[config.mk]
export PLATFORM = asap7
export DESIGN_NAME = dispatch_unit_param
export DESIGN_NICKNAME = d
export VERILOG_FILES = /design/src/rtl/dispatch_pkg.sv /design/src/rtl/dispatch_unit_param_tag_free_list.sv /design/src/rtl/dispatch_unit_param.sv
export SDC_FILE = /design/constraint.sdc
export NUM_CORES = 1
export LEC_CHECK = 0
export ABC_AREA = 1
export CAP_MARGIN = 25
export CORE_MARGIN = 0.5
export CORE_UTILIZATION = 60
export CORNER = TC
export DETAILED_ROUTE_END_ITERATION = 6
export DONT_BUFFER_PORTS = 1
export HOLD_SLACK_MARGIN = 12.0
export PLACE_DENSITY = 0.78
export SLEW_MARGIN = 20
export SYNTH_ARGS = -nofsm -noshare
export SYNTH_HDL_FRONTEND = slang
export SYNTH_SLANG_ARGS = --single-unit
[constraint.sdc]
# times in ps, capacitances in fF
create_clock -name clk -period 450 [get_ports clk]
set_clock_uncertainty 5 [all_clocks]
set_input_delay 0 -clock clk [delete_from_list [all_inputs] [get_ports clk]]
set_output_delay 0 -clock clk [all_outputs]
set_load 0.5 [all_outputs]
[src/rtl/dispatch_pkg.sv]
// Shared types for the dispatch stage: branch-wait FSM states and issue-channel indices.
package dispatch_pkg;

    typedef enum logic {
        IDLE    = 1'b0,
        WAIT_BR = 1'b1
    } br_state_t;

    localparam int CH_INT  = 0;
    localparam int CH_LDST = 1;
    localparam int CH_MUL  = 2;
    localparam int CH_DIV  = 3;

endpackage

[src/rtl/dispatch_unit_param_tag_free_list.sv]
// Circular free list of rename tags; comes out of reset holding every tag in ascending order.
module tag_free_list #(
    parameter int TAG_WIDTH = 6
) (
    input  logic                 clk,
    input  logic                 reset,
    input  logic                 pop,
    input  logic                 push,
    input  logic [TAG_WIDTH-1:0] push_tag,
    output logic [TAG_WIDTH-1:0] head_tag,
    output logic                 empty,
    output logic                 full
);

    localparam int DEPTH = 2 ** TAG_WIDTH;
    localparam logic [TAG_WIDTH:0] DEPTH_CNT = (TAG_WIDTH + 1)'(DEPTH);

    logic [TAG_WIDTH-1:0] mem [DEPTH];
    logic [TAG_WIDTH-1:0] head;
    logic [TAG_WIDTH-1:0] tail;
    logic [TAG_WIDTH:0]   count;
    logic                 pop_ok;

    assign pop_ok   = pop & ~empty;
    assign head_tag = mem[head];
    assign empty    = (count == '0);
    assign full     = (count == DEPTH_CNT);

    // Pointers are exactly TAG_WIDTH bits wide, so they wrap modulo DEPTH on their own.
    always_ff @(posedge clk) begin
        if (reset) begin
            for (int i = 0; i < DEPTH; i++) begin
                mem[i] <= TAG_WIDTH'(i);
            end
            head  <= '0;
            tail  <= '0;
            count <= DEPTH_CNT;
        end else begin
            if (pop_ok) begin
                head <= head + 1'b1;
            end
            if (push) begin
                mem[tail] <= push_tag;
                tail      <= tail + 1'b1;
            end
            case ({push, pop_ok})
                2'b10:   count <= count + 1'b1;
                2'b01:   count <= count - 1'b1;
                default: count <= count;
            endcase
        end
    end

endmodule

[src/rtl/dispatch_unit_param.sv]
// Tomasulo dispatch: tag allocation, register renaming and one-hot issue with branch stall.
// Optional macro DISPATCH_CDB_BYPASS_EN forwards same-cycle CDB data into pending operands.
module dispatch_unit_param
    import dispatch_pkg::*;
#(
    parameter int DATA_WIDTH     = 32,
    parameter int TAG_WIDTH      = 6,
    parameter int REG_ADDR_WIDTH = 5,
    parameter int NUM_CH         = 4
) (
    input  logic                        clk,
    input  logic                        reset,
    input  logic                        inst_valid,
    output logic                        inst_ready,
    input  logic [REG_ADDR_WIDTH-1:0]   inst_rd,
    input  logic [REG_ADDR_WIDTH-1:0]   inst_rs1,
    input  logic [REG_ADDR_WIDTH-1:0]   inst_rs2,
    input  logic                        inst_reg_write,
    input  logic [NUM_CH-1:0]           inst_ch,
    input  logic                        inst_branch,
    input  logic [DATA_WIDTH-1:0]       rf_rs1_data,
    input  logic [DATA_WIDTH-1:0]       rf_rs2_data,
    input  logic [NUM_CH-1:0]           issueque_full,
    input  logic                        cdb_valid,
    input  logic [TAG_WIDTH-1:0]        cdb_tag,
    input  logic [DATA_WIDTH-1:0]       cdb_data,
    input  logic                        cdb_branch,
    output logic [NUM_CH-1:0]           dispatch_en,
    output logic [TAG_WIDTH-1:0]        dispatch_rd_tag,
    output logic [TAG_WIDTH-1:0]        dispatch_rs1_tag,
    output logic [TAG_WIDTH-1:0]        dispatch_rs2_tag,
    output logic                        dispatch_rs1_valid,
    output logic                        dispatch_rs2_valid,
    output logic [DATA_WIDTH-1:0]       dispatch_rs1_data,
    output logic [DATA_WIDTH-1:0]       dispatch_rs2_data,
    output logic [2**REG_ADDR_WIDTH-1:0] rf_write_en
);

    localparam int NREG = 2 ** REG_ADDR_WIDTH;

    br_state_t            state, state_nxt;
    logic                 busy    [NREG];
    logic [TAG_WIDTH-1:0] rst_tag [NREG];
    logic                 free_empty;
    logic                 free_full;
    logic [TAG_WIDTH-1:0] head_tag;
    logic                 accept;
    logic                 alloc;

    assign inst_ready = (state == IDLE) & ~|(inst_ch & issueque_full)
                      & ~(inst_reg_write & free_empty);
    assign accept     = inst_valid & inst_ready;
    // x0 writes are accepted but never consume a tag or mark the RST.
    assign alloc      = accept & inst_reg_write & (inst_rd != '0);

    assign dispatch_en     = accept ? inst_ch : '0;
    assign dispatch_rd_tag = head_tag;

    tag_free_list #(
        .TAG_WIDTH (TAG_WIDTH)
    ) u_free_list (
        .clk      (clk),
        .reset    (reset),
        .pop      (alloc),
        .push     (cdb_valid),
        .push_tag (cdb_tag),
        .head_tag (head_tag),
        .empty    (free_empty),
        .full     (free_full)
    );

    always_comb begin
        rf_write_en = '0;
        for (int i = 0; i < NREG; i++) begin
            rf_write_en[i] = cdb_valid & busy[i] & (rst_tag[i] == cdb_tag);
        end
    end

    // Sources see the RST before this instruction's own rd update.
    always_comb begin
        dispatch_rs1_tag   = rst_tag[inst_rs1];
        dispatch_rs1_valid = busy[inst_rs1];
        dispatch_rs1_data  = rf_rs1_data;
        dispatch_rs2_tag   = rst_tag[inst_rs2];
        dispatch_rs2_valid = busy[inst_rs2];
        dispatch_rs2_data  = rf_rs2_data;
`ifdef DISPATCH_CDB_BYPASS_EN
        if (busy[inst_rs1] && cdb_valid && (rst_tag[inst_rs1] == cdb_tag)) begin
            dispatch_rs1_valid = 1'b0;
            dispatch_rs1_data  = cdb_data;
        end
        if (busy[inst_rs2] && cdb_valid && (rst_tag[inst_rs2] == cdb_tag)) begin
            dispatch_rs2_valid = 1'b0;
            dispatch_rs2_data  = cdb_data;
        end
`endif
    end

    // A dispatch to the same register overrides a CDB clear in the same cycle.
    always_ff @(posedge clk) begin
        if (reset) begin
            for (int i = 0; i < NREG; i++) begin
                busy[i] <= 1'b0;
            end
        end else begin
            for (int i = 0; i < NREG; i++) begin
                if (rf_write_en[i]) begin
                    busy[i] <= 1'b0;
                end
            end
            if (alloc) begin
                busy[inst_rd] <= 1'b1;
            end
        end
    end

    always_ff @(posedge clk) begin
        if (alloc) begin
            rst_tag[inst_rd] <= head_tag;
        end
    end

    always_ff @(posedge clk) begin
        if (reset) begin
            state <= IDLE;
        end else begin
            state <= state_nxt;
        end
    end

    always_comb begin
        state_nxt = state;
        case (state)
            IDLE:    if (accept && inst_branch) state_nxt = WAIT_BR;
            WAIT_BR: if (cdb_branch)            state_nxt = IDLE;
            default: state_nxt = IDLE;
        endcase
    end

    // Every outstanding tag returns exactly once, so a push into a full list means a lost tag.
    always_ff @(posedge clk) begin
        if (!reset) begin
            assert (!(cdb_valid && free_full));
        end
    end

endmodule

==> results by group, run 1 <==
Final layout
  • Synthesis-to-finish area growth: 5.11%
  • Total inserted antenna cells: 0
  • Filler cell count: 4271
  • Layout Nets: 4226
  • Multi-input logic area: 278 sq um
  • Design Area, Final: 538 sq um
  • Layout cell share with drive strength beyond 1: 24.3%
  • Storage element area: 183 sq um

Synth
  • Avg Cell Area, Syn: 0.124 sq um
  • Top-count cell post-synth: AO21x1
  • Post-synthesis compound-gate area fraction: 34.7%
  • Synth Register Bits: 628
  • Sequential area share after synthesis: 35.8%
  • Post-synthesis cell type count: 41
  • Simple-Gate Fraction of Synth Area: 16.4%
  • Post-Syn Area: 511 sq um
  • Ys Warns: 2
  • Synth top area cells: DFFHQNx1, AO21x1, NOR2x1, AOI22x1, BUFx2
  • Post-synthesis adder-cell area fraction: 0.0399%
  • Synth Flop Type: DFFHQNx1
  • Synth async-reset ratio: 0%
  • XOR/XNOR Fraction of Synth Area: 3.20%
  • Combinational family with the most area after synthesis: compound AO/OA/AOI/OAI gates
  • Synth Instances: 4114
  • Area leader, netlist: DFFHQNx1
  • Syn Nets: 4247
  • Area share of the largest cell type after synthesis: 35.8%
  • Top cells by count, synth: AO21x1, DFFHQNx1, INVx1, NOR2x1, BUFx2

Detailed routing
  • Vias: 39800
  • DRC violations left: 0
  • WL/cell: 3.17 microns
  • M2 WL: 4520 microns
  • DR WL M3: 6420 microns
  • Antenna-violating nets left: 0
  • WL M4: 2620 microns
  • Starting DRT DRC Count: 1162
  • Pre-antenna DRT Iters: 6
  • Final wirelength: 13900 microns
  • DR vias/cell: 9.06

Critical path
  • CP most frequent cell: AO21x1
  • Crit path DAT: 459 ps
  • CP Max Fanout: 15
  • Crit. End Element: output port
  • Critical Path RT: 445 ps
  • WS Path Type: reg -> out
  • CP startpoint kind: flip-flop
  • CP Cell Sequence: INVx5 -> BUFx3 -> AO21x1 -> AO21x1 -> AOI21x1 -> OAI21x1 -> AO21x1 -> AOI21x1 -> NOR2x1 -> INVx2 -> BUFx12f -> BUFx3
  • Slowest cell on the critical path: DFFHQNx2
  • Slowest stage delay, CP: 73 ps

Clock tree
  • CTS Buffer Depth: 3
  • H-tree Lvls: 2
  • Clock Root Buffer: BUFx8
  • CTS tree: done
  • Clk Latency, worst-skew pair: 99 ps
  • Clock transition at the registers of the reported paths: 17 ps
  • Clk sinks: 628
  • CTS Buf Count: 36

Status
  • Violated checks: setup timing
  • Status: complete, but fails checks

GRT
  • First-pass GRT wire length: 19900 microns
  • Largest net degree at the start of global routing: 109
  • Total Routing Usage GR: 17.8%
  • Vias in the first global route: 33800
  • Grt total ovfl: 0

STA
  • Setup TNS: -56.3 ps
  • Slew Limit Fails: 0
  • Final hold violation count: 0
  • Max_slew headroom: 8.17%
  • Setup-failing EPs final: 6
  • Minimum clock period after layout: 464 ps
  • Tightest Pin Transition: 294 ps
  • Final Cycle Share: 103%
  • RSZ-0062 raised after global routing: true
  • Final worst slack: -13.6 ps
  • Max Freq: 2160 MHz
  • Fin Hold WS: 14.9 ps

Floorplan
  • Die W: 30.2 microns
  • Num ports: 253
  • DIE HEIGHT: 30.2 microns
  • Die area: 912 sq um
  • Row cnt: 107
  • Core Region: 841 sq um
  • Initial cell density of the core: 60.8%

Placement
  • PortBufs: 0
  • Gpl congestion: 0.626
  • Post-DP HPWL: 8110 microns
  • Placed Area: 496 sq um

Power
  • Worst vdd ir: 3.35 mV
  • Total power: 3.81 mW
  • Pwr dens: 7080 nW/um^2
  • P_leak: 509 nW

Job
  • Max-Cap Viols: 0

Worst hold path
  • Hold Crit Class: in -> out
[worst paths after layout]
check	from	endpoint	slack (ps)	depth (start not counted)
setup / recovery	flip-flop	dispatch_rd_tag[2]	-14	12
hold / removal	inst_ch[0]	dispatch_en[0]	15	2
hold reg to reg	u_free_list.mem[51][3]$_SDFFCE_PN0P_	u_free_list.mem[51][3]$_SDFFCE_PN0P_	45	1
setup reg to reg	flip-flop	rst_tag[18][5]$_DFFE_PP_	-1	14
[stage by stage]
| stage | setup WS, ps | cells | utilization [%] |
|---|---|---|---|
| after detailed placement | 35.5 | 4056 | 59.0 |
| final | -13.6 | 4388 | 63.9 |
| after global placement | 35.2 | 4056 | 59.0 |
| after floorplan | 89.1 | 4114 | - |
| after global routing | -25.5 | 4388 | 63.9 |
| after CTS | -7.29 | 4378 | 63.8 |
[layout by cell type, fill, tap and decap left out, types with 14 or more instances in the layout]
cell,n
AO21x1,736
DFFHQNx1,625
INVx1,368
NOR2x1,355
BUFx2,226
AO32x1,200
AOI21x1,193
AND2x2,191
AOI22x1,177
NAND2x1,162
OA21x2,122
OA211x2,108
AND3x1,106
BUFx3,74
XOR2x2,54
XNOR2x2,48
OAI21x1,43
OR3x1,41
BUFx16f,37
AO22x1,27
AND5x1,22
INVx2,17
BUFx6f,17
BUFx12f,16
OAI22x1,14
BUFx8,14
[power breakdown]
group          switching [mW]  internal (mW)
clock network           0.613          0.690
logic                   0.360          0.326
registers              0.0694           1.75
total                    1.04           2.76
[cell type report]
cell class | count | area share (%)
inverter | 389 | 3.26
timing repair inverter | 2 | 0.0353
timing repair buffer | 354 | 6.51
clock inverter | 8 | 0.250
tap | 268 | 1.45
clock buffer | 57 | 2.72
multi-input combinational | 2682 | 51.7
sequential | 628 | 34.1
[critical path, delay by kind of cell, from the launching register on]
kind                   cells  cell delay [ps]
and+or+nand+nor            1               23
AOI/OAI and AO/OA          6              137
DFF                        1               73
buffers and inverters      5              116
[state kept, by name (all words and copies together), names as in the netlist, named ones only]
register and flops:
u_free_list.mem 384, rst_tag 186, busy 32, u_free_list.count 7
u_free_list.head 6, u_free_list.tail 6, state 1
[cells by family (layout without fill, tap and decap cells)]
kind of cell	count (synthesis)	after routing
AO/OA/AOI/OAI	1655	1655
AND/OR/NAND/NOR	924	924
buffers and inverters	804	810
flip-flops	628	628
XOR/XNOR	102	102
adder cells (fa/ha/maj)	1	1
[layer usage]
| metal | global-route usage (%) | share of wire (%) | vias up |
|---|---|---|---|
| M1 | - | - | 14200 |
| M2 | 43.5 | 32 | 21400 |
| M3 | 34.4 | 46 | 3801 |
| M4 | 6.36 | 19 | 334 |
| M5 | 2.71 | 2.6 | 4 |
| M6 | 0 | 0.036 | 0 |
| M7 | 0 | 0 | - |
[what timing repair did]
item                                   4_1_cts  5_1_grt
pin swaps                                   19       16
setup endpoints to repair                    6       26
hold buffers                               223        2
endpoints found under the hold margin      691        2
cloned                                      14        4
setup buffers                               21        5
No activity file was read; power rests on OpenSTA's default activity.
==> inputs of run 2 (changes only) <==
CORE_UTILIZATION = 57   (was 60)
PLACE_DENSITY = 0.75   (was 0.78)
==> results by group, run 2 (synthesis results as in run 1) <==
Power
  • Worst vdd ir: 3.25 mV
  • P_leak: 513 nW
  • Switching power: 1.06 mW
  • Total power: 3.80 mW
  • Sequential share of power: 47.8%
  • Logic pwr share: 18.5%
  • Pwr dens: 7040 nW/um^2
  • Sw frac: 27.9%
  • P_int: 2.74 mW
  • Clk pwr share: 33.7%

Critical path
  • Crit. End Element: output port
  • Crit path DAT: 464 ps
  • CP startpoint kind: flip-flop
  • WP depth: 12
  • CP Max Fanout: 25
  • CP Cell Sequence: BUFx12f -> INVx8 -> BUFx10 -> AO21x1 -> AND3x1 -> OAI21x1 -> AO21x1 -> AOI21x1 -> NOR2x1 -> INVx2 -> BUFx12f -> BUFx6f
  • CP endpoint: dispatch_rd_tag[2]
  • WS Path Type: reg -> out
  • Slowest cell on the critical path: DFFHQNx3
  • CP top delay family: buffers and inverters
  • Slowest stage delay, CP: 78 ps
  • R2R depth: 15
  • RR Endpoint: rst_tag[24][5]$_DFFE_PP_
  • CP Buf/Inv Count: 6
  • Critical Path RT: 445 ps
  • R2R Setup Slk: -0.4 ps

Final layout
  • Most frequent cells in the layout: AO21x1, DFFHQNx1, INVx1
  • Synthesis-to-finish area growth: 5.45%
  • Total inserted antenna cells: 0
  • Layout Utilization: 60.8%
  • Design Area, Final: 539 sq um
  • Layout Cells excl Fill: 4397
  • Top reg by flops: u_free_list.mem
  • Most common cell after layout, fill and taps aside: AO21x1
  • Multi-input logic area: 278 sq um
  • Biggest regs: u_free_list.mem x384, rst_tag x186, busy x32
  • Layout cell share with drive strength beyond 1: 24.4%
  • Filler cell count: 4533
  • Max reg flops: 384
  • Layout Nets: 4228
  • Storage element area: 183 sq um

Detailed routing
  • Final wirelength: 14200 microns
  • Antenna-violating nets left: 0
  • DR vias/cell: 9.08
  • Starting DRT DRC Count: 1153
  • DRC violations left: 0
  • Pre-antenna DRT Iters: 6
  • Vias: 39900
  • WL/cell: 3.22 microns

STA
  • Setup TNS: -66.3 ps
  • Final Cycle Share: 104%
  • Tightest Pin Transition: 236 ps
  • Minimum clock period after layout: 469 ps
  • Max_slew headroom: 26.2%
  • Slew Limit Fails: 0
  • Final worst slack: -18.8 ps
  • Max Freq: 2130 MHz
  • RSZ-0062 raised after global routing: true
  • Fin Hold WS: 7.29 ps
  • Final hold violation count: 0
  • Setup-failing EPs final: 6

Clock tree
  • Clock transition at the registers of the reported paths: 17 ps
  • CTS Buffer Depth: 3
  • CTS Buf Count: 36
  • CTS tree: done
  • Clock Root Buffer: BUFx8
  • Clk Latency, worst-skew pair: 103 ps
  • Clk sinks: 628
  • H-tree Lvls: 2

GRT
  • Grt total ovfl: 0
  • Total Routing Usage GR: 16.8%
  • First-pass GRT wire length: 20000 microns
  • Largest net degree at the start of global routing: 109
  • Vias in the first global route: 33500

Floorplan
  • Core Region: 887 sq um
  • Row cnt: 110
  • Die area: 958 sq um
  • Initial cell density of the core: 57.7%
  • Num ports: 253
  • DIE HEIGHT: 31.0 microns
  • Die W: 31.0 microns

Placement
  • Post-DP HPWL: 8140 microns
  • PortBufs: 0
  • Cells after DPL: 4055
  • Placed Area: 496 sq um
  • Gpl congestion: 0.614
  • DP Worst Slack: 32.3 ps

Status
  • Status: complete, but fails checks
  • Violated checks: setup timing

Job
  • Max-Cap Viols: 0

Worst hold path
  • Hold Crit Class: in -> reg
run 2: cell types whose count changed in the layout (fill, tap and decap cells not counted), moves of 3 or more:
cell | previous run | this run
AND2x2 | 191 | 188
AND2x4 | 10 | 13
BUFx12f | 16 | 19
BUFx2 | 226 | 214
BUFx3 | 74 | 71
BUFx4 | 1 | 6
BUFx4f | 13 | 16
BUFx6f | 17 | 22
run 2: timing repair:
item,CTS,global route
pin swaps,8,31
hold buffers,217,2
gates cloned,12,16
hold endpoints to repair,690,1
setup endpoints to repair,6,161
setup buffers,18,19
run 2: final cells by class:
type / count / share of cell area (%)
multi-input cells: 2682 / 51.6
repair buffers: 357 / 6.77
flip-flops and latches: 628 / 34.0
clock inverters: 8 / 0.351
well taps: 276 / 1.49
clock buffers: 56 / 2.60
repair inverters: 1 / 0.0162
inverters: 389 / 3.24
run 2: metal layers:
metal / global-route usage, % / wire length [microns] / vias to the layer above
M7: 0 / 0 / -
M6: 0 / 7 / 0
M5: 2.19 / 306 / 4
M4: 5.62 / 2580 / 319
M3: 32.4 / 6550 / 3739
M2: 41.9 / 4730 / 21600
M1: - / - / 14200
run 2: worst min path at each step:
stage / startpoint / to / cells after the start
2_1_floorplan: inst_ch[1] / dispatch_en[1] / 1
3_3_place_gp: rf_rs1_data[10] / dispatch_rs1_data[10] / 0
3_5_place_dp: rf_rs1_data[10] / dispatch_rs1_data[10] / 0
4_1_cts: cdb_tag[2] / u_free_list.mem[6][2]$_SDFFCE_PN1P_ / 3
5_1_grt: issueque_full[0] / u_free_list.head[0]$_SDFFE_PP0P_ / 9
6_report: issueque_full[0] / u_free_list.head[0]$_SDFFE_PP0P_ / 9
run 2: worst register-to-register path, stage delays in order, from the launching register on:
cell and delay, ps:
DFFHQNx3 78, BUFx12f 30, BUFx6f 24, BUFx4 33, BUFx3 21, AO21x1 20, AND3x1 19, OR3x1 30
AO21x1 26, AOI21x1 20, NOR2x2 22, BUFx3 23, BUFx3 24, BUFx12f 27, AOI21x1 15, BUFx2 20
run 2: power groups by stage:
stage | clock, mW | sequential, mW | combinational [mW]
finish | 1.28 | 1.82 | 0.701
global route | 1.32 | 1.82 | 0.720
global placement | 0 | 1.87 | 0.570
floorplan | 0 | 1.86 | 0.568
detailed placement | 0 | 1.87 | 0.574
CTS | 1.27 | 1.82 | 0.668
